$ cat src/rtl/scanner_pkg.sv
// Shared definitions for the two-scanner sequencing controller:
// state codes, HEX glyphs and default sizing.
package scanner_pkg;

    typedef enum logic [3:0] {
        ST_LOW_POWER    = 4'b0000,
        ST_STANDBY      = 4'b0001,
        ST_COLLECTING   = 4'b0010,
        ST_IDLE         = 4'b0011,
        ST_TRANSFERRING = 4'b0100,
        ST_FLUSHING     = 4'b0101
    } scan_state_e;

    localparam int BUF_DEPTH_DEF       = 10;
    localparam int STANDBY_AT_DEF      = 8;
    localparam int STANDBY_TIMEOUT_DEF = 16;

    // Active-low seven-segment glyphs, bit order gfedcba
    localparam logic [6:0] HEX_0     = 7'b1000000;
    localparam logic [6:0] HEX_1     = 7'b1111001;
    localparam logic [6:0] HEX_2     = 7'b0100100;
    localparam logic [6:0] HEX_3     = 7'b0110000;
    localparam logic [6:0] HEX_4     = 7'b0011001;
    localparam logic [6:0] HEX_5     = 7'b0010010;
    localparam logic [6:0] HEX_6     = 7'b0000010;
    localparam logic [6:0] HEX_7     = 7'b1111000;
    localparam logic [6:0] HEX_8     = 7'b0000000;
    localparam logic [6:0] HEX_9     = 7'b0010000;
    localparam logic [6:0] HEX_DASH  = 7'b0111111;
    localparam logic [6:0] HEX_CLEAR = 7'b1111111;
    localparam logic [6:0] HEX_L     = 7'b1000111;
    localparam logic [6:0] HEX_S     = 7'b0010010;
    localparam logic [6:0] HEX_C     = 7'b1000110;
    localparam logic [6:0] HEX_D     = 7'b0100001;
    localparam logic [6:0] HEX_T     = 7'b0000111;
    localparam logic [6:0] HEX_F     = 7'b0001110;

    // Letter shown on the HEX display for a scanner state
    function automatic logic [6:0] state_glyph(input scan_state_e s);
        logic [6:0] g;
        g = HEX_DASH;
        unique case (s)
            ST_LOW_POWER:    g = HEX_L;
            ST_STANDBY:      g = HEX_S;
            ST_COLLECTING:   g = HEX_C;
            ST_IDLE:         g = HEX_D;
            ST_TRANSFERRING: g = HEX_T;
            ST_FLUSHING:     g = HEX_F;
            default:         g = HEX_DASH;
        endcase
        return g;
    endfunction

endpackage

$ cat src/rtl/scanner_unit.sv
// One scanner: state machine, buffer fill counter and standby timeout.
// Driven by decoded wake/start/flush/grant commands from the scheduler.
module scanner_unit
    import scanner_pkg::*;
#(
    parameter int BUF_DEPTH       = BUF_DEPTH_DEF,
    parameter int STANDBY_AT      = STANDBY_AT_DEF,
    parameter int STANDBY_TIMEOUT = STANDBY_TIMEOUT_DEF
) (
    input  logic        clk,
    input  logic        reset,
    input  logic        wake,
    input  logic        start,
    input  logic        flush,
    input  logic        grant,
    input  logic        tick,
    output scan_state_e state,
    output logic [3:0]  fill,
    output logic        hit_standby,
    output logic        hit_full
);

    localparam logic [3:0] FULL  = 4'(BUF_DEPTH);
    localparam logic [3:0] SB_AT = 4'(STANDBY_AT);
    localparam int         TW    = $clog2(STANDBY_TIMEOUT + 1);
    localparam logic [TW-1:0] TMO_LAST = TW'(STANDBY_TIMEOUT - 1);

    scan_state_e   state_q, state_d;
    logic [3:0]    fill_q, fill_d;
    logic [3:0]    fill_inc;
    logic [TW-1:0] tmo_q, tmo_d;

    assign fill_inc = fill_q + 4'd1;

    // State, fill and timeout registers
    always_ff @(posedge clk or posedge reset) begin
        if (reset) begin
            state_q <= ST_LOW_POWER;
            fill_q  <= 4'd0;
            tmo_q   <= '0;
        end else begin
            state_q <= state_d;
            fill_q  <= fill_d;
            tmo_q   <= tmo_d;
        end
    end

    // Next state and counter updates
    always_comb begin
        state_d = state_q;
        fill_d  = fill_q;
        tmo_d   = tmo_q;
        unique case (state_q)
            ST_LOW_POWER: begin
                if (start) begin
                    state_d = ST_COLLECTING;
                end else if (wake) begin
                    state_d = ST_STANDBY;
                    tmo_d   = '0;
                end
            end
            ST_STANDBY: begin
                if (start) begin
                    state_d = ST_COLLECTING;
                    tmo_d   = '0;
                end else if (tmo_q == TMO_LAST) begin
                    state_d = ST_LOW_POWER;
                    tmo_d   = '0;
                end else begin
                    tmo_d = tmo_q + 1'b1;
                end
            end
            ST_COLLECTING: begin
                if (tick) begin
                    fill_d = fill_inc;
                    if (fill_inc == FULL) begin
                        state_d = ST_IDLE;
                    end
                end
            end
            ST_IDLE: begin
                if (grant) begin
                    state_d = ST_TRANSFERRING;
                end else if (flush) begin
                    state_d = ST_FLUSHING;
                end
            end
            ST_FLUSHING: begin
                if (fill_q <= 4'd1) begin
                    fill_d  = 4'd0;
                    state_d = ST_COLLECTING;
                end else begin
                    fill_d = fill_q - 4'd1;
                end
            end
            ST_TRANSFERRING: begin
                if (fill_q <= 4'd1) begin
                    fill_d  = 4'd0;
                    state_d = ST_LOW_POWER;
                end else begin
                    fill_d = fill_q - 4'd1;
                end
            end
            default: begin
                state_d = ST_LOW_POWER;
                fill_d  = 4'd0;
                tmo_d   = '0;
            end
        endcase
    end

    // Status and fill-threshold events for the scheduler
    always_comb begin
        state       = state_q;
        fill        = fill_q;
        hit_standby = (state_q == ST_COLLECTING) && tick && (fill_inc == SB_AT);
        hit_full    = (state_q == ST_COLLECTING) && tick && (fill_inc == FULL);
    end

endmodule

$ cat src/rtl/scanner_scheduler.sv
// Two-scanner scheduler: scan target selection, transfer link arbitration,
// data-age tracking and standby pulses between the scanners.
module scanner_scheduler
    import scanner_pkg::*;
#(
    parameter int BUF_DEPTH       = BUF_DEPTH_DEF,
    parameter int STANDBY_AT      = STANDBY_AT_DEF,
    parameter int STANDBY_TIMEOUT = STANDBY_TIMEOUT_DEF
) (
    input  logic       clk,
    input  logic       reset,
    input  logic       startScan,
    input  logic       startTransfer,
    input  logic       sample_tick,
    output logic [3:0] scan_1_state,
    output logic [3:0] scan_2_state,
    output logic [3:0] scan_1_fill,
    output logic [3:0] scan_2_fill,
    output logic       scan_1_transfer_me,
    output logic       scan_2_transfer_me,
    output logic       scan_1_go_to_standby,
    output logic       scan_2_go_to_standby,
    output logic       scan_1_flush,
    output logic       scan_2_flush,
    output logic       link_busy
);

    localparam logic [3:0] FULL = 4'(BUF_DEPTH);

    scan_state_e st1, st2;
    logic [3:0]  fill1, fill2;
    logic        sb_hit1, sb_hit2, full1, full2;
    logic        gts1_q, gts1_d, gts2_q, gts2_d;
    logic        old2_q, old2_d;
    logic        grant1, grant2, start1, start2, flush1, flush2;
    logic        idle1, idle2, busy, scan_ok;

    scanner_unit #(
        .BUF_DEPTH       (BUF_DEPTH),
        .STANDBY_AT      (STANDBY_AT),
        .STANDBY_TIMEOUT (STANDBY_TIMEOUT)
    ) u_scan1 (
        .clk         (clk),
        .reset       (reset),
        .wake        (gts1_q),
        .start       (start1),
        .flush       (flush1),
        .grant       (grant1),
        .tick        (sample_tick),
        .state       (st1),
        .fill        (fill1),
        .hit_standby (sb_hit1),
        .hit_full    (full1)
    );

    scanner_unit #(
        .BUF_DEPTH       (BUF_DEPTH),
        .STANDBY_AT      (STANDBY_AT),
        .STANDBY_TIMEOUT (STANDBY_TIMEOUT)
    ) u_scan2 (
        .clk         (clk),
        .reset       (reset),
        .wake        (gts2_q),
        .start       (start2),
        .flush       (flush2),
        .grant       (grant2),
        .tick        (sample_tick),
        .state       (st2),
        .fill        (fill2),
        .hit_standby (sb_hit2),
        .hit_full    (full2)
    );

    // Standby pulses and data-age bit (old2 set: scanner 2 holds older data)
    always_ff @(posedge clk or posedge reset) begin
        if (reset) begin
            gts1_q <= 1'b0;
            gts2_q <= 1'b0;
            old2_q <= 1'b0;
        end else begin
            gts1_q <= gts1_d;
            gts2_q <= gts2_d;
            old2_q <= old2_d;
        end
    end

    // Link arbitration first, then scan target selection on the remainder
    always_comb begin
        gts1_d  = sb_hit2;
        gts2_d  = sb_hit1;
        old2_d  = full1 ? 1'b1 : (full2 ? 1'b0 : old2_q);
        idle1   = (st1 == ST_IDLE);
        idle2   = (st2 == ST_IDLE);
        busy    = (st1 == ST_TRANSFERRING) || (st2 == ST_TRANSFERRING);
        grant1  = startTransfer && !busy && idle1 && (!idle2 || !old2_q);
        grant2  = startTransfer && !busy && idle2 && (!idle1 || old2_q);
        scan_ok = startScan
                  && (st1 != ST_COLLECTING) && (st1 != ST_FLUSHING)
                  && (st2 != ST_COLLECTING) && (st2 != ST_FLUSHING);
        start1  = 1'b0;
        start2  = 1'b0;
        flush1  = 1'b0;
        flush2  = 1'b0;
        if (scan_ok) begin
            if (st1 == ST_STANDBY) begin
                start1 = 1'b1;
            end else if (st2 == ST_STANDBY) begin
                start2 = 1'b1;
            end else if (st1 == ST_LOW_POWER) begin
                start1 = 1'b1;
            end else if (st2 == ST_LOW_POWER) begin
                start2 = 1'b1;
            end else if (idle1 && !grant1 && idle2 && !grant2) begin
                flush1 = !old2_q;
                flush2 = old2_q;
            end else if (idle1 && !grant1) begin
                flush1 = 1'b1;
            end else if (idle2 && !grant2) begin
                flush2 = 1'b1;
            end
        end
    end

    // Status outputs decoded straight from registered state
    always_comb begin
        scan_1_state         = st1;
        scan_2_state         = st2;
        scan_1_fill          = fill1;
        scan_2_fill          = fill2;
        scan_1_transfer_me   = idle1 && (fill1 == FULL);
        scan_2_transfer_me   = idle2 && (fill2 == FULL);
        scan_1_go_to_standby = gts1_q;
        scan_2_go_to_standby = gts2_q;
        scan_1_flush         = (st1 == ST_FLUSHING);
        scan_2_flush         = (st2 == ST_FLUSHING);
        link_busy            = busy;
    end

endmodule

$ cat config.mk
export PLATFORM = asap7
export DESIGN_NAME = scanner_scheduler
export DESIGN_NICKNAME = d
export VERILOG_FILES = /design/src/rtl/scanner_pkg.sv /design/src/rtl/scanner_unit.sv /design/src/rtl/scanner_scheduler.sv
export SDC_FILE = /design/constraint.sdc
export NUM_CORES = 1
export LEC_CHECK = 0
export BUFFER_PORTS_ARGS = -buffer_cell BUFx4_ASAP7_75t_R
export CORE_ASPECT_RATIO = 0.7
export CORE_MARGIN = 1
export CORE_UTILIZATION = 53
export CORNER = WC
export CTS_CLUSTER_DIAMETER = 15
export CTS_CLUSTER_SIZE = 30
export DETAILED_ROUTE_END_ITERATION = 7
export GPL_TIMING_DRIVEN = 0
export PLACE_DENSITY = 0.74
export SETUP_SLACK_MARGIN = 50.0
export SLEW_MARGIN = 10
export SYNTH_ARGS = -nofsm -noshare
export SYNTH_HDL_FRONTEND = slang
export SYNTH_SLANG_ARGS = --single-unit
$ cat constraint.sdc
# times in ps, capacitances in fF
create_clock -name clk -period 450 [get_ports clk]
set_input_delay 112.5 -clock clk [delete_from_list [all_inputs] [get_ports clk]]
set_output_delay 112.5 -clock clk [all_outputs]
set_load 2 [all_outputs]
==> results of run 1 <==
[routing by layer]
layer / track usage (%) / up-vias
M2: 22.76 / 1535
M7: 0 / -
M1: - / 1063
M3: 18.35 / 297
M5: 1.811 / 0
M4: 3.307 / 25
M6: 0 / 0
[cells in the mapped netlist (all sizes together)]
master / number
AO21: 31
INV: 41
OR2: 7
AOI221: 1
OAI22: 1
OA21: 13
NAND2: 12
AND5: 4
AO221: 2
OAI21: 4
AO32: 1
AOI211: 2
AOI21: 7
DFFASRHQN: 27
AND4: 6
TIEHI: 1
OR5: 1
AND2: 15
BUF: 11
OR4: 4
OR3: 17
NOR2: 8
AO22: 1
OA211: 10
OA31: 2
AND3: 7
TIELO: 1
OA22: 1
AO33: 1
[power by group]
group / internal, mW / switching, mW / total (mW)
sequential: 0.0700 / 0.0165 / 0.0866
combinational: 0.236 / 0.188 / 0.424
clock: 0.00709 / 0.0171 / 0.0242
[metrics by stage]
stage,util (%),cells,TNS [ps],setup WS (ps),hold WS [ps]
floorplan,-,266,-90.87,-32.27,92.61
global placement,65.81,335,-275.4,-56.56,96.23
detailed placement,66.23,336,-327.5,-57.53,97.12
CTS,75.54,387,-696.0,-58.55,52.84
global route,82.01,416,-1266,-81.30,50.29
finish,82.01,416,-1082,-68.85,53.25
[area by class of cell]
class / instances / area (um2)
buffer: 11 / 1.458
sequential: 27 / 10.24
tie: 29 / 1.268
timing repair buffer: 102 / 10.12
fill: 217 / 9.521
clock buffer: 4 / 0.2916
multi-input combinational: 158 / 16.49
tap: 44 / 1.283
inverter: 41 / 2.260
[repair_timing]
action / CTS / global route
endpoints found under the setup margin: 35 / 39
setup buffers: 47 / 29
gates cloned: 0 / 0
hold buffers: 0 / 0
resized for setup: 41 / 46
pin swaps: 24 / 24
[critical path, cell delays in order (launching register included)]
cell and delay, ps:
DFFASRHQNx1_ASAP7_75t_R 127, BUFx6f_ASAP7_75t_R 46, BUFx6f_ASAP7_75t_R 26, NAND2x2_ASAP7_75t_R 12, OR3x1_ASAP7_75t_R 52, NAND2x1_ASAP7_75t_R 36
AOI211x1_ASAP7_75t_R 39, OR4x1_ASAP7_75t_R 84, OR4x1_ASAP7_75t_R 69, AND2x4_ASAP7_75t_R 31
[cells by family (layout without fill, tap and decap cells)]
kind of cell,count (synthesis),after routing
AO/OA/AOI/OAI,77,77
buffers and inverters,52,158
flip-flops,27,27
other,2,29
AND/OR/NAND/NOR,81,81
[registers in the layout (all words and copies together) (netlist names)]
name and cells:
u_scan2.tmo_q 5, scan_1_go_to_standby 1, scan_2_go_to_standby 1, u_scan1.state 3, u_scan2.fill 4, old2_q 1, u_scan2.state 3, u_scan1.fill 4
u_scan1.tmo_q 5
[layout by cell type, fill, tap and decap left out, drive strengths merged]
cell / n
AND2: 15
AND3: 7
AND4: 6
AND5: 4
AO21: 31
AO22: 1
AO221: 2
AO32: 1
AO33: 1
AOI21: 7
AOI211: 2
AOI221: 1
BUF: 117
DFFASRHQN: 27
INV: 41
NAND2: 12
NOR2: 8
OA21: 13
OA211: 10
OA22: 1
OA31: 2
OAI21: 4
OAI22: 1
OR2: 7
OR3: 17
OR4: 4
OR5: 1
TIEHI: 27
TIELO: 2
[worst max-delay path by stage]
stage                     cells after the start              from  slack, ps                 end
after floorplan                               8  u_scan1.state[1]        -32    u_scan2.state[1]
after global placement                        8  u_scan2.state[1]        -57    u_scan2.state[1]
after detailed placement                      8  u_scan2.state[1]        -58    u_scan2.state[1]
after CTS                                     5  u_scan1.state[0]        -59  scan_1_transfer_me
after global routing                          9  u_scan1.state[0]        -81    u_scan2.state[1]
final                                         9  u_scan1.state[0]        -69    u_scan2.state[1]
==> metrics, run 1 <==
outcome=finished, violations left; violations in the final reports=negative setup slack; class of the tightest hold or removal check=input pin to async pin; reg-to-reg slack, setup=-69 ps; num rows=22; Floorplan Core Area=52.93 um2; Placer Congestion=0.5378; average detailed-routed wire length per instance=1.969 um; Synth area leaders=DFFASRHQNx1_ASAP7_75t_R (34%), AO21x1_ASAP7_75t_R (9.1%), INVx1_ASAP7_75t_R (5.2%); maximum clock skew at final layout=7.826 ps; TritonCTS clock tree=done; ant diodes=0; share of post-route cells with drive strength above 1=a little over 50%; sequential share of the synthesized area=between 30 and 40%; top cell type by total area after synthesis=DFFASRHQNx1_ASAP7_75t_R; leak pwr=570.0 nW; half-perimeter wire length of the detailed placement result=around 470 um; Final setup viols=22; vias in the first global route=~2400; global route total overflow=0; Die Height=8.264 um; clock latency at the later pin of the worst-skew pair=about 79 ps; routed wire length on M3=around 400 um; DR WL M4=around 130 um; Initial Utilization=a little under three fifths; Area Overhead vs Synth=46.07%; maximum clock rate=a little under 2000 MHz; total count of hold-check failures in the final report=0; total power density per cell area=~12000 mW/mm2; Die Area=roughly 90 um2; share of synthesized cell area in full adder, half adder and majority cells=0%; netlist area before placement=between 20 and 30 um2; Setup crit end kind=flip-flop; sink count of the clock tree=27; destination of the worst register-to-register timing path=u_scan2.state[1]; transition time at the pin with the least slew margin=~100 ps; maximum number of pins on one net before global-route repair=15; worst-path fanout max=5; fin crit period=a little over 500 ps; post-CTS clock slew at the launch and capture registers of the worst setup and hold paths=72 ps; maximum ir drop on the vdd rail=roughly 6.3 mV; data required time at the worst endpoint=533 ps; Mean Syn Cell Area=0.1243 um2; width of the die=roughly 11 um; M2 Wirelength=approximately 270 um; number of top-level pins=28; number of iterations in the first detailed-routing pass=5; Post-route DRC=0; largest family of logic cells by synthesized area=compound AO/OA/AOI/OAI gates; number of library cell types mapped by synthesis=41; vias per std cell=~7; XOR/XNOR Fraction of Synth Area=0%; post-layout worst setup margin=-68.85 ps; post-route cell area=43.40 um2; number of buffers between clock root and the deepest sink=2; number of buffer cells added on primary ports=25; share of synthesized cell area in and, or, nand and nor gates=between 20% and 30%; number of H-tree levels=1; remaining max-slew budget at the tightest pin=around 67%; number of slew-limit violations in the final report=0; aggregate routed wire length=approximately 820 um; setup repair after global routing missed its margin=yes; DRT antenna net count=0; buffer type at the clock tree root=BUFx2_ASAP7_75t_R; first-pass GRT wire length=~1.1 mm; total power of the final layout=0.5349 mW; Cells after Synth=239; uppermost layer routed=M5; number of max-cap violations=0; total of warnings raised by yosys=1; drt initial violations=58; synthesized-area fraction occupied by ao, oa, aoi and oai cells=~28%; number of vias in the routed layout=2920; element type at the critical path start=flip-flop; number of synthesized register bits=27; placement-stage cell area=between 30 and 40 um2; Final period util=115.3%; total routing usage reported by global routing=a little under a tenth; classification of the worst setup path=flip-flop to flip-flop; share of the synthesized area in the top cell type=between 30% and 40%; number of buffers created by CTS=3; WP data arrival=602 ps; Critical R2R Launch=u_scan1.state[0]; nets@finish=~380; reg2reg path depth=9
Note: power is estimated with default switching activity, not from simulation.
==> run 2: changes to the inputs <==
Settings changed: GPL_TIMING_DRIVEN 0 to unset.
==> run 2 against run 1 <==
Effect of this change:
- worst hold slack better by 47 ps
- sequential share of layout area down 0.91 points
- sequential power down 5.3%
- core utilization up 3.3 points
- the flow still finishes with violations (negative setup slack)
- setup slack worse by 0.61 ps
- critical path depth unchanged
- register-to-register slack about the same
- largest cell class unchanged
- flip-flop and latch count unchanged
- power up 4.2%
==> metrics, run 2 (synthesized netlist as in run 1, its figures left out) <==
Critical Path, Cell by Cell=BUFx6f, INVx5, BUFx6f, OR3x2, AND5x2, AND4x1, AO221x1, AO21x1, AO22x1; Critical Path Slowest Stage Cell=DFFASRHQNx1_ASAP7_75t_R; maximum clock skew at final layout=between 10 and 15 ps; total routing usage reported by global routing=a little over a tenth; DR WL M4=161 um; Die Height=8.264 um; number of iterations in the first detailed-routing pass=5; outcome=finished, violations left; Die Area=just over 90 um2; number of slew-limit violations in the final report=0; number of buffers between clock root and the deepest sink=2; post-CTS clock slew at the launch and capture registers of the worst setup and hold paths=78 ps; M2 Wirelength=around 290 um; sink count of the clock tree=27; class of the tightest hold or removal check=input pin to async pin; transition time at the pin with the least slew margin=approximately 180 ps; average detailed-routed wire length per instance=approximately 2.1 um; Placer Congestion=0.5696; half-perimeter wire length of the detailed placement result=~540 um; classification of the worst setup path=flip-flop to flip-flop; number of max-cap violations=0; clock latency at the later pin of the worst-skew pair=between 80 and 90 ps; cell type with the highest occurrence count on the critical path=BUFx6f_ASAP7_75t_R; remaining max-slew budget at the tightest pin=a little over two fifths; number of buffers created by CTS=3; fin util=between 80% and 90%; num rows=22; number of H-tree levels=1; setup TNS after final layout=-1118 ps; nets@finish=398; number of vias in the routed layout=around 3100; WP data arrival=approximately 570 ps; Area Overhead vs Synth=51.91%; Critical path buffers and inverters=3; TritonCTS clock tree=done; total power density per cell area=12350 mW/mm2; vias in the first global route=approximately 2600; element type at the critical path start=flip-flop; number of top-level pins=28; Post-route DRC=0; Floorplan Core Area=~53 um2; maximum clock rate=1925 MHz; Hold WS=between 100 and 150 ps; pre-CTS worst setup slack=-33.33 ps; global route total overflow=0; most common library cell in the layout ignoring fill and taps=BUFx2_ASAP7_75t_R; Setup crit end kind=flip-flop; Final setup viols=23; aggregate routed wire length=approximately 900 um; slowest stage delay, CP=approximately 110 ps; commonest non-fill, non-tap cells in the layout=BUFx2_ASAP7_75t_R (54), BUFx6f_ASAP7_75t_R (36), BUFx3_ASAP7_75t_R (32); drt initial violations=74; maximum ir drop on the vdd rail=a little under 6 mV; width of the die=10.95 um; buffer type at the clock tree root=BUFx2_ASAP7_75t_R; DRT antenna net count=0; total power of the final layout=0.5573 mW; leading registers by flop count=u_scan1.tmo_q x5, u_scan2.tmo_q x5; setup repair after global routing missed its margin=yes; routed wire length on M3=429 um; fin crit period=519.5 ps; Final period util=115.4%; leak pwr=610.4 nW; maximum number of pins on one net before global-route repair=28; vias per std cell=between 7 and 8; family with the most delay on the worst path=simple AND/OR/NAND/NOR gates; share of post-route cells with drive strength above 1=52.30%; Initial Utilization=between 50% and 60%; total count of hold-check failures in the final report=0; violations in the final reports=negative setup slack; ant diodes=0; worst-path fanout max=5; post-layout worst setup margin=-69.46 ps; reg-to-reg slack, setup=-69 ps; number of buffer cells added on primary ports=25; data required time at the worst endpoint=between 500 and 600 ps; first-pass GRT wire length=roughly 1.2 mm
==> run 2: routing by layer <==
metal,up-vias,global-route usage (%),share of wire (%)
M5,0,1.621,2.2
M2,1616,25.63,32
M6,0,0,0
M4,33,4.101,18
M7,-,0,0
M3,343,20.78,48
M1,1103,-,-
==> run 2: timing repair <==
item / 4_1_cts / 5_1_grt
setup buffers: 32 / 17
hold buffers: 0 / 0
resized for setup: 82 / 29
pin swaps: 26 / 24
setup endpoints to repair: 39 / 38
==> run 2: report_power, final <==
group | internal, mW | total [mW] | switching [mW]
clock | 0.0128 | 0.0303 | 0.0175
sequential | 0.0700 | 0.0820 | 0.0119
combinational | 0.247 | 0.445 | 0.198
total | 0.330 | 0.557 | 0.227
==> run 2: cell type report <==
type                            instances  area, um2
Multi-Input combinational cell        158      16.42
Timing Repair Buffer                  133      13.38
Sequential cell                        27      10.24
Fill cell                             201      7.786
Inverter                               41      2.129
Tap cell                               44      1.283
Tie cell                               29      1.268
Clock buffer                            4     0.4228
==> run 2: stage by stage <==
step                      cell area (um2)  cells
after global routing                45.14    436
after CTS                           43.22    419
final                               45.14    436
after global placement              38.26    383
after floorplan                     31.00    266
after detailed placement            38.26    383
==> run 2: final timing paths <==
path	from	end	depth (start not counted)
worst min register to register	u_scan1.tmo_q[4]	u_scan1.tmo_q[4]	2
worst min-delay path	reset	u_scan2.state[1]	3
worst max-delay path	u_scan2.state[2]	u_scan2.tmo_q[2]	9
max in group asynchronous	reset	old2_q	3
worst max register to register	u_scan2.state[2]	u_scan2.tmo_q[2]	9
min in group clk	u_scan1.tmo_q[4]	u_scan1.tmo_q[4]	2
==> run 2: tightest hold or removal path, delay by kind of cell <==
kind | cells | cell delay, ps
buf+inv | 3 | 133
==> run 3: changes to the inputs <==
Settings changed: SKIP_LAST_GASP set to 1.
==> run 3 against run 2 <==
Effect of this change:
- the run still ends with negative setup slack unresolved
- worst hold slack gained 0.98 ps
- routed wire length shrank 2.7%
- sequential share of layout area shrank 0.066 points
- critical endpoint is now u_scan1.state[0]
==> metrics, run 3 (synthesized netlist as in run 1, its figures left out) <==
width of the die=~11 um; worst-path fanout max=2; num rows=22; footprint of the multi-input gates=about 16 um2; slowest stage delay, CP=110 ps; Worst setup startpoint=u_scan1.state[0]; TritonCTS clock tree=done; Post-route DRC=0; total routing usage reported by global routing=10.43%; drt initial violations=slightly below 90; reg-to-reg slack, setup=-71 ps; global route total overflow=0; data required time at the worst endpoint=just over 500 ps; WP data arrival=approximately 580 ps; Critical R2R Launch=u_scan1.state[0]; setup TNS after final layout=-1009 ps; classification of the worst setup path=flip-flop to flip-flop; maximum number of pins on one net before global-route repair=28; number of buffer cells added on primary ports=25; DRT antenna net count=0; buffer type at the clock tree root=BUFx2_ASAP7_75t_R; outcome=finished, violations left; setup repair after global routing missed its margin=yes; fin crit period=520.5 ps; number of H-tree levels=1; Initial Utilization=a little under three fifths; post-layout worst setup margin=-70.51 ps; average detailed-routed wire length per instance=about 2 um; vias in the first global route=2548; element type at the critical path start=flip-flop; reg2reg path depth=12; share of post-route cells with drive strength above 1=between 50% and 60%; leak pwr=roughly 610 nW; Critical Path, Cell by Cell=BUFx3, BUFx6f, INVx4, BUFx3, BUFx6f, BUFx6f, AND2x2, OA31x2, OAI21x1, OA211x2, OA211x2, AOI21x1; maximum clock rate=a little under 2000 MHz; first-pass GRT wire length=1.218 mm; Final setup viols=23; Die Height=a little over 8 um; Die Area=between 90 and 100 um2; number of buffers created by CTS=3; half-perimeter wire length of the detailed placement result=about 540 um; Final period util=115.7%; commonest non-fill, non-tap cells in the layout=BUFx2_ASAP7_75t_R (51), BUFx6f_ASAP7_75t_R (35), BUFx3_ASAP7_75t_R (32); violations in the final reports=negative setup slack; fin util=between 80% and 90%; ant diodes=0; number of max-cap violations=0; sink count of the clock tree=27; Floorplan Core Area=between 50 and 60 um2; nets@finish=399; maximum ir drop on the vdd rail=roughly 5.9 mV; class of the tightest hold or removal check=input pin to async pin; clock latency at the later pin of the worst-skew pair=81 ps; most common library cell in the layout ignoring fill and taps=BUFx2_ASAP7_75t_R; maximum clock skew at final layout=about 11 ps; Setup crit end kind=flip-flop; post-CTS clock slew at the launch and capture registers of the worst setup and hold paths=between 70 and 80 ps; number of iterations in the first detailed-routing pass=3; number of top-level pins=28; remaining max-slew budget at the tightest pin=a little over two fifths; Critical Path Slowest Stage Cell=DFFASRHQNx1_ASAP7_75t_R; aggregate routed wire length=between 800 and 900 um; total power density per cell area=12330 mW/mm2; total count of hold-check failures in the final report=0; Area Overhead vs Synth=52.36%; Placer Congestion=0.5696; number of inserted filler cells in the final layout=197; transition time at the pin with the least slew margin=approximately 180 ps; number of buffers between clock root and the deepest sink=2; number of slew-limit violations in the final report=0; number of vias in the routed layout=a little over 3000; leading registers by flop count=u_scan1.tmo_q x5, u_scan2.tmo_q x5; cell type with the highest occurrence count on the critical path=BUFx6f_ASAP7_75t_R; sequential cell area=slightly above 10 um2; vias per std cell=between 6 and 7
run 3: cell types whose count changed in the layout (fill, tap and decap cells not counted), sizes merged:
cell | before | now
BUF | 137 | 138
run 3: metal layers:
layer | wire length [um] | share of wire [%] | track usage (%)
M7 | 0 | 0 | 0
M6 | 0 | 0 | 0
M5 | 18 | 2.1 | 1.573
M4 | 149 | 17 | 4.056
M3 | 416 | 48 | 19.41
M2 | 288 | 33 | 25.77
run 3: path summary, 6_finish.rpt:
path	endpoint
min in group clk	u_scan1.tmo_q[4]
max in group asynchronous	old2_q
max reg2reg	u_scan1.state[0]
min	u_scan1.tmo_q[1]
min reg2reg	u_scan1.tmo_q[4]
max	u_scan1.state[0]
run 3: through the flow:
stage	instance area, um2	worst slack (ps)	hold slack (ps)	std cells	power (mW)
after global placement	38.26	-24.10	96.10	383	0.4071
final	45.27	-70.51	101.3	437	0.5582
after floorplan	31.00	-32.27	92.61	266	0.3194
after CTS	42.89	-57.59	100.3	419	0.5022
after detailed placement	38.26	-33.33	99.30	383	0.4091
after global routing	45.27	-73.63	106.2	437	0.5720
run 3: final cells by class:
cell class,count,share of cell area [%]
inverters,41,4.670
multi-input cells,158,36.26
repair buffers,134,29.89
tie cells,29,2.802
flip-flops and latches,27,22.61
clock buffers,4,0.9340
well taps,44,2.834
run 3: worst max-delay path: cells and delay by family, from the launching register on:
kind	cells	cell delay, ps
compound gates	5	214
buf+inv	6	147
flops	1	110
simple gates	1	28
run 3: repair_timing:
item / 4_1_cts / 5_1_grt
setup endpoints to repair: 39 / 38
pin swaps: 25 / 29
setup buffers: 32 / 18
gates resized for setup: 69 / 36
hold buffers: 0 / 0
run 3: report_power, final:
group	switching (mW)	internal [mW]
Sequential	0.0115	0.0700
Clock	0.0175	0.0128
Combinational	0.196	0.250
